**src/rtl/timer_pkg.sv**
```systemverilog
// Shared register map and CTRL bit positions for the bus_timer slice.
package timer_pkg;

  localparam logic [1:0] REG_CTRL     = 2'd0;
  localparam logic [1:0] REG_RELOAD   = 2'd1;
  localparam logic [1:0] REG_COUNT    = 2'd2;
  localparam logic [1:0] REG_PRESCALE = 2'd3;

  localparam int unsigned CTRL_EN  = 0;
  localparam int unsigned CTRL_AR  = 1;
  localparam int unsigned CTRL_IE  = 2;
  localparam int unsigned CTRL_EXP = 15;

endpackage

```
**src/rtl/bus_timer_if.sv**
```systemverilog
// CPU-side register bus seen by the timer: select, direction, address, data.
interface bus_timer_if #(
  parameter int unsigned DSIZE = 16
);
  logic             cs_b;
  logic             rnw;
  logic [1:0]       a;
  logic [DSIZE-1:0] din;
  logic [DSIZE-1:0] dout;

  modport master (output cs_b, rnw, a, din, input dout);
  modport slave  (input cs_b, rnw, a, din, output dout);
endinterface

```
**src/rtl/timer_prescaler.sv**
```systemverilog
// Prescaler: counts 0..prescale while enabled, one-cycle tick on the terminal count.
module timer_prescaler #(
  parameter int unsigned PSIZE = 16
) (
  input  logic             clk,
  input  logic             reset,
  input  logic             en,
  input  logic             clear,
  input  logic [PSIZE-1:0] prescale,
  output logic             tick
);

  logic [PSIZE-1:0] pcnt;

  assign tick = en && (pcnt == prescale);

  always_ff @(posedge clk) begin
    if (reset || clear) begin
      pcnt <= '0;
    end else if (en) begin
      pcnt <= tick ? '0 : pcnt + 1'b1;
    end
  end

endmodule

```
**src/rtl/bus_timer.sv**
```systemverilog
// Memory-mapped interval timer: CTRL/RELOAD/COUNT/PRESCALE registers,
// down-counter with optional auto-reload and a registered active-low IRQ.
module bus_timer
  import timer_pkg::*;
#(
  parameter int unsigned      DSIZE      = 16,
  parameter int unsigned      PSIZE      = 16,
  parameter logic [DSIZE-1:0] RELOAD_RST = 16'hffff
) (
  input  logic            clk,
  input  logic            reset,
  bus_timer_if.slave      bus,
  output logic            irq_b
);

  logic             en, ar, ie, exp_flag;
  logic [DSIZE-1:0] reload, count;
  logic [PSIZE-1:0] prescale;
  logic             tick, tick_live, expire;
  logic             wr, wr_ctrl, wr_reload, wr_count, wr_pre;
  logic [DSIZE-1:0] ctrl_word;

  assign wr        = !bus.cs_b && !bus.rnw;
  assign wr_ctrl   = wr && (bus.a == REG_CTRL);
  assign wr_reload = wr && (bus.a == REG_RELOAD);
  assign wr_count  = wr && (bus.a == REG_COUNT);
  assign wr_pre    = wr && (bus.a == REG_PRESCALE);

  // A COUNT write, or a CTRL write that stops the timer, swallows a coincident tick.
  assign tick_live = tick && !wr_count && !(wr_ctrl && !bus.din[CTRL_EN]);
  assign expire    = tick_live && (count == '0);

  timer_prescaler #(.PSIZE(PSIZE)) u_prescaler (
    .clk      (clk),
    .reset    (reset),
    .en       (en),
    .clear    (wr_ctrl || wr_pre),
    .prescale (prescale),
    .tick     (tick)
  );

  always_ff @(posedge clk) begin
    if (reset) begin
      en       <= 1'b0;
      ar       <= 1'b0;
      ie       <= 1'b0;
      exp_flag <= 1'b0;
      reload   <= RELOAD_RST;
      count    <= RELOAD_RST;
      prescale <= '0;
      irq_b    <= 1'b1;
    end else begin
      if (wr_ctrl) begin
        en <= bus.din[CTRL_EN];
        ar <= bus.din[CTRL_AR];
        ie <= bus.din[CTRL_IE];
      end else if (expire && !ar) begin
        en <= 1'b0;
      end
      // Expiry set takes priority over a same-cycle write-1-to-clear.
      exp_flag <= (exp_flag && !(wr_ctrl && bus.din[CTRL_EXP])) || expire;

      if (wr_count) begin
        count <= bus.din;
      end else if (tick_live) begin
        if (count != '0) begin
          count <= count - 1'b1;
        end else if (ar) begin
          count <= reload;
        end
      end

      if (wr_reload) reload   <= bus.din;
      if (wr_pre)    prescale <= PSIZE'(bus.din);
      irq_b <= !(exp_flag && ie);
    end
  end

  always_comb begin
    ctrl_word           = '0;
    ctrl_word[CTRL_EN]  = en;
    ctrl_word[CTRL_AR]  = ar;
    ctrl_word[CTRL_IE]  = ie;
    ctrl_word[CTRL_EXP] = exp_flag;
  end

  always_comb begin
    bus.dout = '0;
    if (!bus.cs_b && bus.rnw) begin
      unique case (bus.a)
        REG_CTRL:     bus.dout = ctrl_word;
        REG_RELOAD:   bus.dout = reload;
        REG_COUNT:    bus.dout = count;
        REG_PRESCALE: bus.dout = DSIZE'(prescale);
        default:      bus.dout = '0;
      endcase
    end
  end

endmodule
```
**src/flat_wrapper.sv**
```systemverilog
// flat-port wrapper written by rule: the top's interface ports become plain ports
module bus_timer_flat import timer_pkg::*;
#(
  parameter int unsigned      DSIZE      = 16,
  parameter int unsigned      PSIZE      = 16,
  parameter logic [DSIZE-1:0] RELOAD_RST = 16'hffff
)
  (clk, reset, irq_b, bus_cs_b, bus_rnw, bus_a, bus_din, bus_dout);
  bus_timer_if #(.DSIZE(DSIZE)) bus_i ();
  input  logic clk;
  input  logic reset;
  output logic irq_b;
  input wire logic [$bits(bus_i.cs_b)-1:0] bus_cs_b;
  input wire logic [$bits(bus_i.rnw)-1:0] bus_rnw;
  input wire logic [$bits(bus_i.a)-1:0] bus_a;
  input wire logic [$bits(bus_i.din)-1:0] bus_din;
  output wire logic [$bits(bus_i.dout)-1:0] bus_dout;
  assign bus_i.cs_b = bus_cs_b;
  assign bus_i.rnw = bus_rnw;
  assign bus_i.a = bus_a;
  assign bus_i.din = bus_din;
  assign bus_dout = bus_i.dout;
  bus_timer #(.DSIZE(DSIZE), .PSIZE(PSIZE), .RELOAD_RST(RELOAD_RST)) u_core (.clk(clk), .reset(reset), .bus(bus_i), .irq_b(irq_b));
endmodule
```
**config.mk**
```make
export PLATFORM = ihp-sg13g2
export DESIGN_NAME = bus_timer_flat
export DESIGN_NICKNAME = d
export VERILOG_FILES = /design/src/rtl/timer_pkg.sv /design/src/rtl/bus_timer_if.sv /design/src/rtl/timer_prescaler.sv /design/src/rtl/bus_timer.sv /design/src/flat_wrapper.sv
export SDC_FILE = /design/constraint.sdc
export NUM_CORES = 1
export LEC_CHECK = 0
export BUFFER_PORTS_ARGS = -buffer_cell sg13g2_buf_2
export CAP_MARGIN = 5
export CORE_MARGIN = 25
export CORE_UTILIZATION = 35
export DETAILED_ROUTE_END_ITERATION = 10
export PLACE_DENSITY = 0.52
export SLEW_MARGIN = 20
export SYNTH_ARGS = -nofsm -noshare
export SYNTH_HDL_FRONTEND = slang
export SYNTH_SLANG_ARGS = --single-unit
```
**constraint.sdc**
```tcl
create_clock -name clk -period 2.26 [get_ports clk]
set_input_delay 0.113 -clock clk [delete_from_list [all_inputs] [get_ports clk]]
set_output_delay 0.113 -clock clk [all_outputs]
set_load 0.02 [all_outputs]
```
# After elaboration in Yosys (flattened, before gate mapping)

Cells that the tools add are included.

Register bits after elaboration: 69
Bits of input ports: 22
Output and inout port bits: 17
Logic and storage cells: 57

Add/subtract/negate cells: 2
Eq/ne operators: 4
Multiplexer cells: 9
Reduce and logical (&&, ||, !) cells: 33

Operator list:

| cell                  | count |
|---|---|
| $mux 16               | 6 |
| $pmux 16 s4           | 1 |
| $add 16x1->16 const B | 1 |
| $eq 16x16->1          | 1 |
| $logic_not 16->1      | 1 |
| $reduce_bool 16->1    | 1 |
| $sub 16x1->16 const B | 1 |
| $logic_and 1x1->1     | 15 |
| $logic_not 1->1       | 8 |
| $eq 2x2->1 const B    | 2 |
| $reduce_bool 2->1     | 2 |
| $logic_or 1x1->1      | 3 |
| $reduce_bool 3->1     | 1 |
| $eq 2x1->1 const B    | 1 |
| $logic_not 2->1       | 1 |
| $mux 1                | 2 |
| $reduce_and 2->1      | 1 |

# Longest topological paths before layout

Gate-level depths: netlist of the first run.

Word-level depth: 10
Mapped depth: 10
Depth with buffers taken out: 6

# Cells and area by module

Synthesis of the first run repeated with hierarchy kept, for this count alone.

Cell total of the unflattened synthesis: 498
Area total of the unflattened synthesis: 7774.0 µm²

By module, submodules not included:

| module          | instances | cells an instance | area each (µm²) | sequential area each (µm²) |
|---|---|---|---|---|
| bus_timer       | 1         | 383               | 5865.2          | 2596.4 |
| timer_prescaler | 1         | 115               | 1908.7          | 783.8 |

# Least setup slack after synthesis of the first run

OpenSTA, ideal clock, no wires.

Path type: register to register
Start: reg u_core.count[0]
End: reg u_core.count[11]
Library setup time: 0.121 ns
Data arrival time: 1.351 ns
Required time: 2.139 ns
Path slack: 0.787 ns
Stages on the path, launching flop included: 10
Buffers on the path: 3
Period minus slack after synthesis: 1.473 ns
Path through: dfrbpq_1 -> buf_16 -> nor4_2 -> and4_1 -> buf_8 -> a221oi_1 -> a21oi_2 -> buf_8 -> a22oi_1 -> nand3_1

Cells in the longest elaborated chain, start to end: 4
Elaborated cells on any way between the ends: 7
Those cells by class: 1 x add/sub; 3 x mux; 3 x reduce/logical

RTL lines:

| what                                                       | RTL line                         | source |
|---|---|---|
| start: declaration                                         | bus_timer.sv:17                  | `logic [DSIZE-1:0] reload, count;` |
| start signal: assignment                                   | bus_timer.sv:64                  | `count <= bus.din;` |
| start signal: assignment                                   | bus_timer.sv:67                  | `count <= count - 1'b1;` |
| start signal: assignment                                   | bus_timer.sv:69                  | `count <= reload;` |
| $sub 16x1->16 / $reduce_bool 16->1 (equally long branches) | bus_timer.sv:67, bus_timer.sv:66 |  |
| $mux 16                                                    | bus_timer.sv:66                  | `if (count != '0) begin` |
| $mux 16                                                    | bus_timer.sv:65                  | `end else if (tick_live) begin` |
| $mux 16                                                    | bus_timer.sv:63                  | `if (wr_count) begin` |

Parallel ways exist; a longest one is shown, timed or not. The select of a mux whose other input is x is not followed.
A chain may end at the register's enable or synchronous reset.

# Final worst setup path of the first run

Start: reg u_core.count[13]
End: reg u_core.count[4]

Cells in the longest elaborated chain, start to end: 4
Elaborated cells on any way between the ends: 6
Those cells by class: 3 x mux; 3 x reduce/logical

RTL lines:

| what                 | RTL line |
|---|---|
| $reduce_bool 16->1 * | bus_timer.sv:66 |
| $mux 16              | bus_timer.sv:66 |
| $mux 16              | bus_timer.sv:65 |
| $mux 16              | bus_timer.sv:63 |

Every way passes the cells marked *; elsewhere a longest branch is shown, timed or not. The select of a mux whose other input is x is not followed.

==> flow_summary.yaml, run 1 <==
run_status:
  status: "finished with violations"
  failed_checks: "max-fanout violations"
yosys:
  synth.area.top_cells: "dfrbpq_1, nand2_1, nor2_1"
  yosysUniqueCellTypes: 35
  netlist.area_leader.share: 0.434
  ys.flop_type: "dfrbpq_1"
  synthCells: 509
  yosysWarnings: 1
  postSynthAreaPerCell_sq_um: 15.3
  ys_seq_area_frac: 0.434
  ys_ff_latch: 69
  synth_top_area_cell: "dfrbpq_1"
  synth_area_sq_um: 7780
setup_path:
  rr_endpoint: "u_core.count[4]"
  cp-end-kind: "flip-flop"
  worst-endpoint-arrival_ns: 1.88
  cp_cell_sequence: "nor4_1 -> and4_1 -> a221oi_1 -> a21oi_2 -> buf_1 -> nor2b_1 -> o21ai_1"
  required_ns: 2.43
  cp_top_family: "simple AND/OR/NAND/NOR gates"
  r2r_setup_slack_ns: 0.55
  worst-setup-path-type: "flip-flop to flip-flop"
  start_kind: "flip-flop"
  crit_buf_inv: 1
  worstSetupPathDepth: 7
  r2r_cells: 7
  path_max_fanout: 8
  critical_path.endpoint: "u_core.count[4]"
  cpPeakStageDelay_ns: 0.35
  worst_path_max_delay_cell: "and4_1"
  startpoint: "u_core.count[13]"
  rr_startpoint: "u_core.count[13]"
sta:
  hold_ws_ns: 0.0236
  final.period_utilization: 0.757
  fmaxAchievable_ghz: 0.584
  finalSetupViolCount: 0
  slew-limit-headroom: 0.844
  fin_ws_ns: 0.548
  worstMarginPinSlew_ns: 0.391
  fin_crit_ns: 1.71
  maxSlewViolCount: 0
  fin_setup_tns_ns: 0
  rsz0062_at_grt: "no"
  drv_fanout: 1
  finalHoldViolations: 0
  fin_skew_ns: 0.00760
clock_network:
  cts_tree: "built"
  numClockSinks: 69
  clk_pin_slew_ns: 0.03
  clock_latency_ns: 0.30
  cts_buffers: 17
  cts_max_level: 4
  post_cts_resize_count: 0
  cts_buffer_depth: 2
  root_buffer: "buf_8"
place:
  gp_congestion: 0.474
  dpl-instance-area_sq_um: 8430
  dpl_worst_slack_ns: 0.575
  port_buffers: 38
  place_hpwl_um: 14300
route:
  wl_um: 17900
  viasPerCell: 5.99
  firstDrtPassIters: 5
  dr.first_iter.drc_count: 222
  ant_nets: 0
  drc: 0
  avgRoutedWirePerCell_um: 28.1
  vias: 3820
global_route:
  grt_max_degree: 17
  grt_pass1_vias: 3874
  grtUsageTotal: 0.0631
  grt_antenna_before_repair: 0
  grt_pass1_wl_um: 27500
  gr-total-overflow: 0
cells_and_area:
  areaGrowthSynthToFinish_pct: 20.0
  n_antenna_cell: 0
  fillerInstances: 1367
  layout-drive-gt1-share: 0.0972
  num-nets-final: 651
  final_area_sq_um: 9340
power:
  p_leak_nw: 827
  cellPowerDensity_nw_per_um2: 357
  ir_drop_mv: 7.55
  finalPower_mw: 3.34
die:
  die_w_um: 199
  die-area_sq_um: 39600
  nWellTaps: 0
  core-area_sq_um: 21900
  start_util: 0.356
  placementRows: 39
  die_height_um: 199
  io_pins: 39
run:
  maxCapViolCount: 0
worst_hold_path:
  hp-start: "bus_din[14]"
  hold_class: "input port to flip-flop"
worst min-delay path by stage:
stage | end | slack [ns] | depth (start not counted)
floorplan | u_core.ar | 0.22 | 2
global placement | u_core.irq_b | 0.28 | 1
detailed placement | u_core.prescale[3] | 0.29 | 2
CTS | u_core.prescale[8] | 0.003 | 3
global route | u_core.prescale[14] | 0.008 | 3
finish | u_core.prescale[14] | 0.02 | 3
power breakdown:
part           switching [mW]  internal, mW  total [mW]
Sequential             0.0169          1.60        1.62
Clock                   0.454          1.07        1.53
Combinational           0.114        0.0764       0.190
metrics by stage:
step,std cells,util
after floorplan,577,-
after global placement,604,0.386
after detailed placement,604,0.386
after CTS,638,0.427
after global routing,638,0.427
final,638,0.427
kinds of logic (layout without fill, tap and decap cells):
family	count (synthesis)	in the layout	share of synthesized area
AOI/OAI and AO/OA	104	104	0.135
buffers and inverters	60	121	0.0676
muxes	17	17	0.0499
xor gates and xnor gates	34	34	0.0634
DFF	69	69	0.434
and+or+nand+nor	224	224	0.249
other	1	69	0.000933
synth_stat cells, drive strengths merged (6+ instances only):
cell,count
a21oi,36
a221oi,8
a22oi,23
and2,6
buf,49
dfrbpq,69
inv,11
mux2,13
nand2,64
nand2b,11
nand3,14
nand4,14
nor2,58
nor2b,24
nor3,11
nor4,10
o21ai,33
xnor2,24
xor2,10
cell type report:
| cell class | instances | area [sq um] | area share |
|---|---|---|---|
| Clock buffer | 17 | 749 | 0.0802 |
| Clock inverter | 11 | 59.9 | 0.00641 |
| Sequential cell | 69 | 3380 | 0.362 |
| Multi-Input combinational cell | 379 | 3870 | 0.414 |
| Timing Repair Buffer | 82 | 720 | 0.0771 |
| Tie cell | 69 | 501 | 0.0536 |
| Inverter | 11 | 59.9 | 0.00641 |
worst register-to-register path, stage by stage (launching register included):
cell	delay (ns)
dfrbpq_1	0.22
nor4_1	0.26
and4_1	0.35
a221oi_1	0.18
a21oi_2	0.17
buf_1	0.18
nor2b_1	0.14
o21ai_1	0.08
cell usage in the layout, fill, tap and decap left out, drive strengths merged, types with 2 or more instances in the layout:
| cell | count |
|---|---|
| a21o | 4 |
| a21oi | 36 |
| a221oi | 8 |
| a22oi | 23 |
| and2 | 6 |
| and3 | 2 |
| and4 | 2 |
| buf | 93 |
| dfrbpq | 69 |
| dlygate4sd3 | 6 |
| inv | 22 |
| mux2 | 13 |
| mux4 | 4 |
| nand2 | 64 |
| nand2b | 11 |
| nand3 | 14 |
| nand4 | 14 |
| nor2 | 58 |
| nor2b | 24 |
| nor3 | 11 |
| nor4 | 10 |
| o21ai | 33 |
| or2 | 4 |
| or4 | 2 |
| tiehi | 69 |
| xnor2 | 24 |
| xor2 | 10 |
registers in the layout, indices dropped and copies added, names as in the netlist:
signal,cells
u_core.exp_flag,1
u_core.ar,1
u_core.ie,1
u_core.irq_b,1
u_core.count,16
u_core.u_prescaler.pcnt,16
u_core.reload,16
u_core.en,1
u_core.prescale,16
routing by layer:
metal	part of all wire	wire length, um	track usage	vias up
Metal1	-	-	-	1986
Metal2	0.55	9830	0.163	1751
Metal3	0.42	7540	0.0964	83
Metal4	0.031	548	0.000225	0
Metal5	0	0	0	-
repair_timing:
action | 4_1_cts | 5_1_grt
setup buffers | 0 | 0
setup endpoints to repair | 0 | 0
hold buffers | 6 | 0
endpoints found under the hold margin | 8 | 0
(Power assumes the default switching activity.)
==> run 2: changes to the inputs <==
--- a/config.mk
+++ b/config.mk
@@ -5,6 +5,7 @@
 export SDC_FILE = /design/constraint.sdc
 export NUM_CORES = 1
 export LEC_CHECK = 0
+export ABC_AREA = 1
 export BUFFER_PORTS_ARGS = -buffer_cell sg13g2_buf_2
 export CAP_MARGIN = 5
 export CORE_MARGIN = 25
==> constraint.sdc (replaced) <==
create_clock -name clk -period 1.66 [get_ports clk]
set_input_delay 0.083 -clock clk [delete_from_list [all_inputs] [get_ports clk]]
set_output_delay 0.083 -clock clk [all_outputs]
set_load 0.02 [all_outputs]
==> flow_summary.yaml, run 2 <==
run_status:
  status: "finished with violations"
  failed_checks: "max-fanout violations"
die:
  die_w_um: 197
  io_pins: 39
  core-area_sq_um: 21000
  start_util: 0.361
  nWellTaps: 0
  placementRows: 38
  die-area_sq_um: 38900
  die_height_um: 197
global_route:
  grt_max_degree: 17
  grtUsageTotal: 0.0660
  grt_pass1_vias: 4410
  grt_pass1_wl_um: 29100
  gr-total-overflow: 0
  grt_antenna_before_repair: 0
sta:
  finalHoldViolations: 0
  rsz0062_at_grt: "yes"
  slew-limit-headroom: 0.884
  fin_crit_ns: 1.65
  finalSetupViolCount: 0
  fin_ws_ns: 0.00997
  fin_setup_tns_ns: 0
  final.period_utilization: 0.994
  maxSlewViolCount: 0
  fmaxAchievable_ghz: 0.606
  worstMarginPinSlew_ns: 0.292
  drv_fanout: 1
  fin_skew_ns: 0.00558
  hold_ws_ns: 0.0223
yosys:
  synthCells: 573
  ys_ff_latch: 69
  postSynthAreaPerCell_sq_um: 13.3
  yosysWarnings: 1
  synth_area_sq_um: 7600
  yosysUniqueCellTypes: 26
  synth_top_area_cell: "dfrbpq_1"
  ys.flop_type: "dfrbpq_1"
  ys_seq_area_frac: 0.445
  synth.area.top_cells: "dfrbpq_1, nand2_1, a21oi_1"
  synth.most_common_cell: "nand2_1"
  synth_common_cells: "nand2_1, inv_1, dfrbpq_1"
  netlist.area_leader.share: 0.445
place:
  dpl_worst_slack_ns: -0.0763
  port_buffers: 38
  place_hpwl_um: 14900
  gp_congestion: 0.509
  dpl-instance-area_sq_um: 8720
clock_network:
  cts_buffer_depth: 2
  cts_tree: "built"
  cts_buffers: 17
  numClockSinks: 69
  root_buffer: "buf_8"
  clock_latency_ns: 0.30
  cts_max_level: 4
  clk_pin_slew_ns: 0.03
route:
  firstDrtPassIters: 4
  wl_um: 18500
  avgRoutedWirePerCell_um: 24.3
  metal2Wirelength_um: 9210
  ant_nets: 0
  viasPerCell: 5.62
  vias: 4292
  metal3_length_um: 8730
  dr.first_iter.drc_count: 260
  drc: 0
  wl_metal4_um: 603
worst_hold_path:
  hold_class: "input port to flip-flop"
power:
  switching_share: 0.183
  ir_drop_mv: 12.4
  cellPowerDensity_nw_per_um2: 473
  power.net_switching_mw: 0.850
  comb_power_share: 0.069
  pwr-share-seq: 0.484
  clkPwrFrac: 0.448
  intPower_mw: 3.79
  p_leak_nw: 742
setup_path:
  worst-endpoint-arrival_ns: 1.81
  required_ns: 1.82
  cp-end-kind: "flip-flop"
  path_max_fanout: 4
  worst-setup-path-type: "flip-flop to flip-flop"
  start_kind: "flip-flop"
cells_and_area:
  fillerInstances: 1337
  final_area_sq_um: 9810
  layout-drive-gt1-share: 0.115
  layout_commonest_cell: "nand2_1"
  utilization: 0.467
  num-nets-final: 777
  mostFrequentLayoutCells: "nand2_1, inv_1, buf_1, tiehi"
  n_antenna_cell: 0
  areaGrowthSynthToFinish_pct: 29.2
run:
  maxCapViolCount: 0
==> run 2: cell count changes in the layout (fill, tap and decap cells not counted), moves of 7 or more <==
cell	delta
inv_1	+61
nand3_1	+36
a21oi_1	+33
buf_1	+32
nand2_1	+29
nor2b_1	-19
nor2_1	-16
o21ai_1	+16
xnor2_1	-15
mux2_1	-13
nand2_2	+9
buf_2	+7
nand4_1	-7
==> run 2: logic make-up (layout without fill, tap and decap cells) <==
group | count (synthesis) | after routing | share of synthesized area
AOI/OAI and AO/OA | 146 | 146 | 0.184
xor gates and xnor gates | 13 | 13 | 0.0248
buffers and inverters | 100 | 223 | 0.0808
DFF | 69 | 69 | 0.445
other | 1 | 69 | 0.000956
and+or+nand+nor | 244 | 244 | 0.264
==> run 2: worst paths after layout <==
path              startpoint                 end  slack [ns]  cells past startpoint
max          u_core.count[0]     u_core.count[8]        0.01                     14
min               bus_din[4]  u_core.prescale[4]        0.02                      3
max reg2reg  u_core.count[0]     u_core.count[8]        0.01                     14
min reg2reg        u_core.ie        u_core.irq_b        0.30                      1
==> run 2: cell type report <==
cell class                      instances  area, sq um  area share
Timing Repair Buffer                  123         1070       0.109
Clock inverter                         11         59.9     0.00610
Multi-Input combinational cell        403         3660       0.373
Sequential cell                        69         3380       0.345
Clock buffer                           17          749      0.0764
Tie cell                               69          501      0.0510
Inverter                               72          392      0.0399
==> run 2: worst max-delay path, cell delays in order (launching register included) <==
cell	delay, ns
dfrbpq_2	0.18
nor2_2	0.07
nand4_1	0.09
buf_2	0.11
nor3_2	0.08
nand4_1	0.15
nor3_2	0.11
nand3_1	0.12
nor2_2	0.12
nand3_1	0.10
nand2_2	0.06
nand2_2	0.08
buf_2	0.12
nand2_1	0.04
nand3_1	0.07
==> run 2: power by group through the flow <==
| stage | logic, mW | registers, mW | clock network (mW) |
|---|---|---|---|
| CTS | 0.313 | 2.24 | 2.12 |
| global route | 0.359 | 2.25 | 2.20 |
| global placement | 0.300 | 2.26 | 0 |
| detailed placement | 0.303 | 2.26 | 0 |
| floorplan | 0.193 | 2.25 | 0 |
| finish | 0.318 | 2.25 | 2.08 |
==> run 2: repair_timing <==
item | 4_1_cts | 5_1_grt
setup buffers | 9 | 5
resized for setup | 3 | 20
setup endpoints to repair | 18 | 21
hold endpoints to repair | 6 | 0
hold buffers | 5 | 0
==> run 2: per-stage QoR <==
step,power [mW],std cells
global route,4.81,764
finish,4.64,764
global placement,2.56,719
CTS,4.68,761
detailed placement,2.57,719
floorplan,2.45,641
==> run 2: per-layer routing <==
metal / vias up / track usage / share of wire
Metal5: - / 0 / 0
Metal4: 0 / 0.00227 / 0.033
Metal3: 94 / 0.110 / 0.47
Metal2: 1916 / 0.157 / 0.50
Metal1: 2282 / - / -
==> run 3: changes to the inputs <==
--- a/config.mk
+++ b/config.mk
@@ -12,6 +12,7 @@
 export CORE_UTILIZATION = 35
 export DETAILED_ROUTE_END_ITERATION = 10
 export PLACE_DENSITY = 0.52
+export REMOVE_ABC_BUFFERS = 1
 export SLEW_MARGIN = 20
 export SYNTH_ARGS = -nofsm -noshare
 export SYNTH_HDL_FRONTEND = slang
==> flow_summary.yaml, run 3 (same netlist as run 2, synthesis figures left out) <==
setup_path:
  startpoint: "u_core.count[0]"
  worst-endpoint-arrival_ns: 1.92
  path_max_fanout: 5
  rr_startpoint: "u_core.count[0]"
  start_kind: "flip-flop"
  cp-end-kind: "flip-flop"
  required_ns: 1.85
  worst-setup-path-type: "flip-flop to flip-flop"
  r2r_setup_slack_ns: -0.07
cells_and_area:
  regArea_sq_um: 3380
  multi_input_area_sq_um: 3700
  layout_commonest_cell: "nand2_1"
  layout-drive-gt1-share: 0.125
  areaGrowthSynthToFinish_pct: 31.8
  final_area_sq_um: 10000
  n_antenna_cell: 0
  mostFrequentLayoutCells: "nand2_1, inv_1, tiehi"
  num-nets-final: 783
  fillerInstances: 1314
clock_network:
  clk_pin_slew_ns: 0.03
  cts_buffers: 17
  cts_tree: "built"
  clock_latency_ns: 0.31
  numClockSinks: 69
  root_buffer: "buf_8"
  cts_buffer_depth: 2
  cts_max_level: 4
route:
  ant_nets: 0
  metal2Wirelength_um: 10300
  wl_metal4_um: 929
  vias: 4368
  firstDrtPassIters: 4
  metal3_length_um: 7620
  viasPerCell: 5.67
  wl_um: 18900
  drc: 0
  avgRoutedWirePerCell_um: 24.5
  dr.first_iter.drc_count: 268
sta:
  hold_ws_ns: 0.0176
  worstMarginPinSlew_ns: 0.280
  fmaxAchievable_ghz: 0.580
  finalHoldViolations: 0
  finalSetupViolCount: 18
  drv_fanout: 1
  fin_skew_ns: 0.0245
  maxSlewViolCount: 0
  slew-limit-headroom: 0.888
  rsz0062_at_grt: "yes"
  fin_crit_ns: 1.73
  final.period_utilization: 1.04
  fin_ws_ns: -0.0656
power:
  ir_drop_mv: 4.25
  cellPowerDensity_nw_per_um2: 466
  p_leak_nw: 735
global_route:
  grtUsageTotal: 0.0664
  gr-total-overflow: 0
  grt_antenna_before_repair: 0
  grt_pass1_vias: 4254
  grt_pass1_wl_um: 28700
  grt_max_degree: 17
run_status:
  failed_checks: "max-fanout violations, negative setup slack"
  status: "finished with violations"
die:
  nWellTaps: 0
  placementRows: 38
  die_height_um: 197
  start_util: 0.361
  core-area_sq_um: 21000
  die-area_sq_um: 38900
  die_w_um: 197
  io_pins: 39
run:
  maxCapViolCount: 0
worst_hold_path:
  hold_class: "input port to flip-flop"
  hp-start: "bus_din[10]"
place:
  gp_congestion: 0.462
  place_hpwl_um: 15200
  dpl_worst_slack_ns: -0.0753
  port_buffers: 38
  dpl-instance-area_sq_um: 8750
==> run 3: cell count changes in the layout (fill, tap and decap cells not counted), moves of 4 or more <==
cell | previous run | this run
a21oi_2 | 0 | 4
dlygate4sd3_1 | 5 | 13
a21oi_1 | 68 | 64
buf_1 | 69 | 65
==> run 3: what timing repair did <==
action | CTS | global route
setup endpoints to repair | 17 | 21
hold buffers | 3 | 10
resized for setup | 11 | 25
pin swaps | 4 | 15
hold endpoints to repair | 3 | 12
setup buffers | 8 | 4
==> run 3: power breakdown <==
group          internal (mW)  total [mW]  switching [mW]
Combinational          0.128       0.338           0.210
Clock                   1.46        2.08           0.618
Sequential              2.22        2.24          0.0283
Total                   3.81        4.66           0.857
==> run 3: critical path, cell delays in order (launching register included) <==
cell      delay, ns
dfrbpq_2       0.19
nor2_2         0.07
nand4_1        0.16
nor3_2         0.14
nand4_1        0.16
nor3_2         0.11
nand3_1        0.14
nor2_2         0.13
buf_2          0.12
nand2_2        0.06
buf_8          0.10
nor3_2         0.11
buf_1          0.09
a21oi_1        0.05
==> run 3: per-stage QoR <==
| stage | cells | setup TNS, ns | power [mW] | util |
|---|---|---|---|---|
| floorplan | 613 | -5.35 | 2.43 | - |
| global placement | 720 | 0 | 2.57 | 0.416 |
| detailed placement | 720 | -0.775 | 2.57 | 0.416 |
| CTS | 758 | -0.174 | 4.68 | 0.462 |
| global route | 770 | -3.04 | 4.85 | 0.476 |
| finish | 770 | -0.664 | 4.66 | 0.476 |
==> run 3: path summary, 6_finish.rpt <==
check                         to  cells after the start
min          u_core.prescale[10]                      3
max                    u_core.en                     13
min reg2reg         u_core.irq_b                      1
max reg2reg            u_core.en                     13
==> run 3: metal layers <==
metal | global-route usage | part of all wire | vias up
Metal5 | 0 | 0 | -
Metal4 | 0.00364 | 0.049 | 0
Metal3 | 0.0968 | 0.40 | 117
Metal2 | 0.174 | 0.55 | 1959
Metal1 | - | - | 2292
==> run 3: cell type report <==
class | instances | share of cell area
Inverter | 72 | 0.0391
Clock buffer | 17 | 0.0748
Sequential cell | 69 | 0.338
Multi-Input combinational cell | 403 | 0.369
Timing Repair Buffer | 129 | 0.123
Tie cell | 69 | 0.0500
Clock inverter | 11 | 0.00598
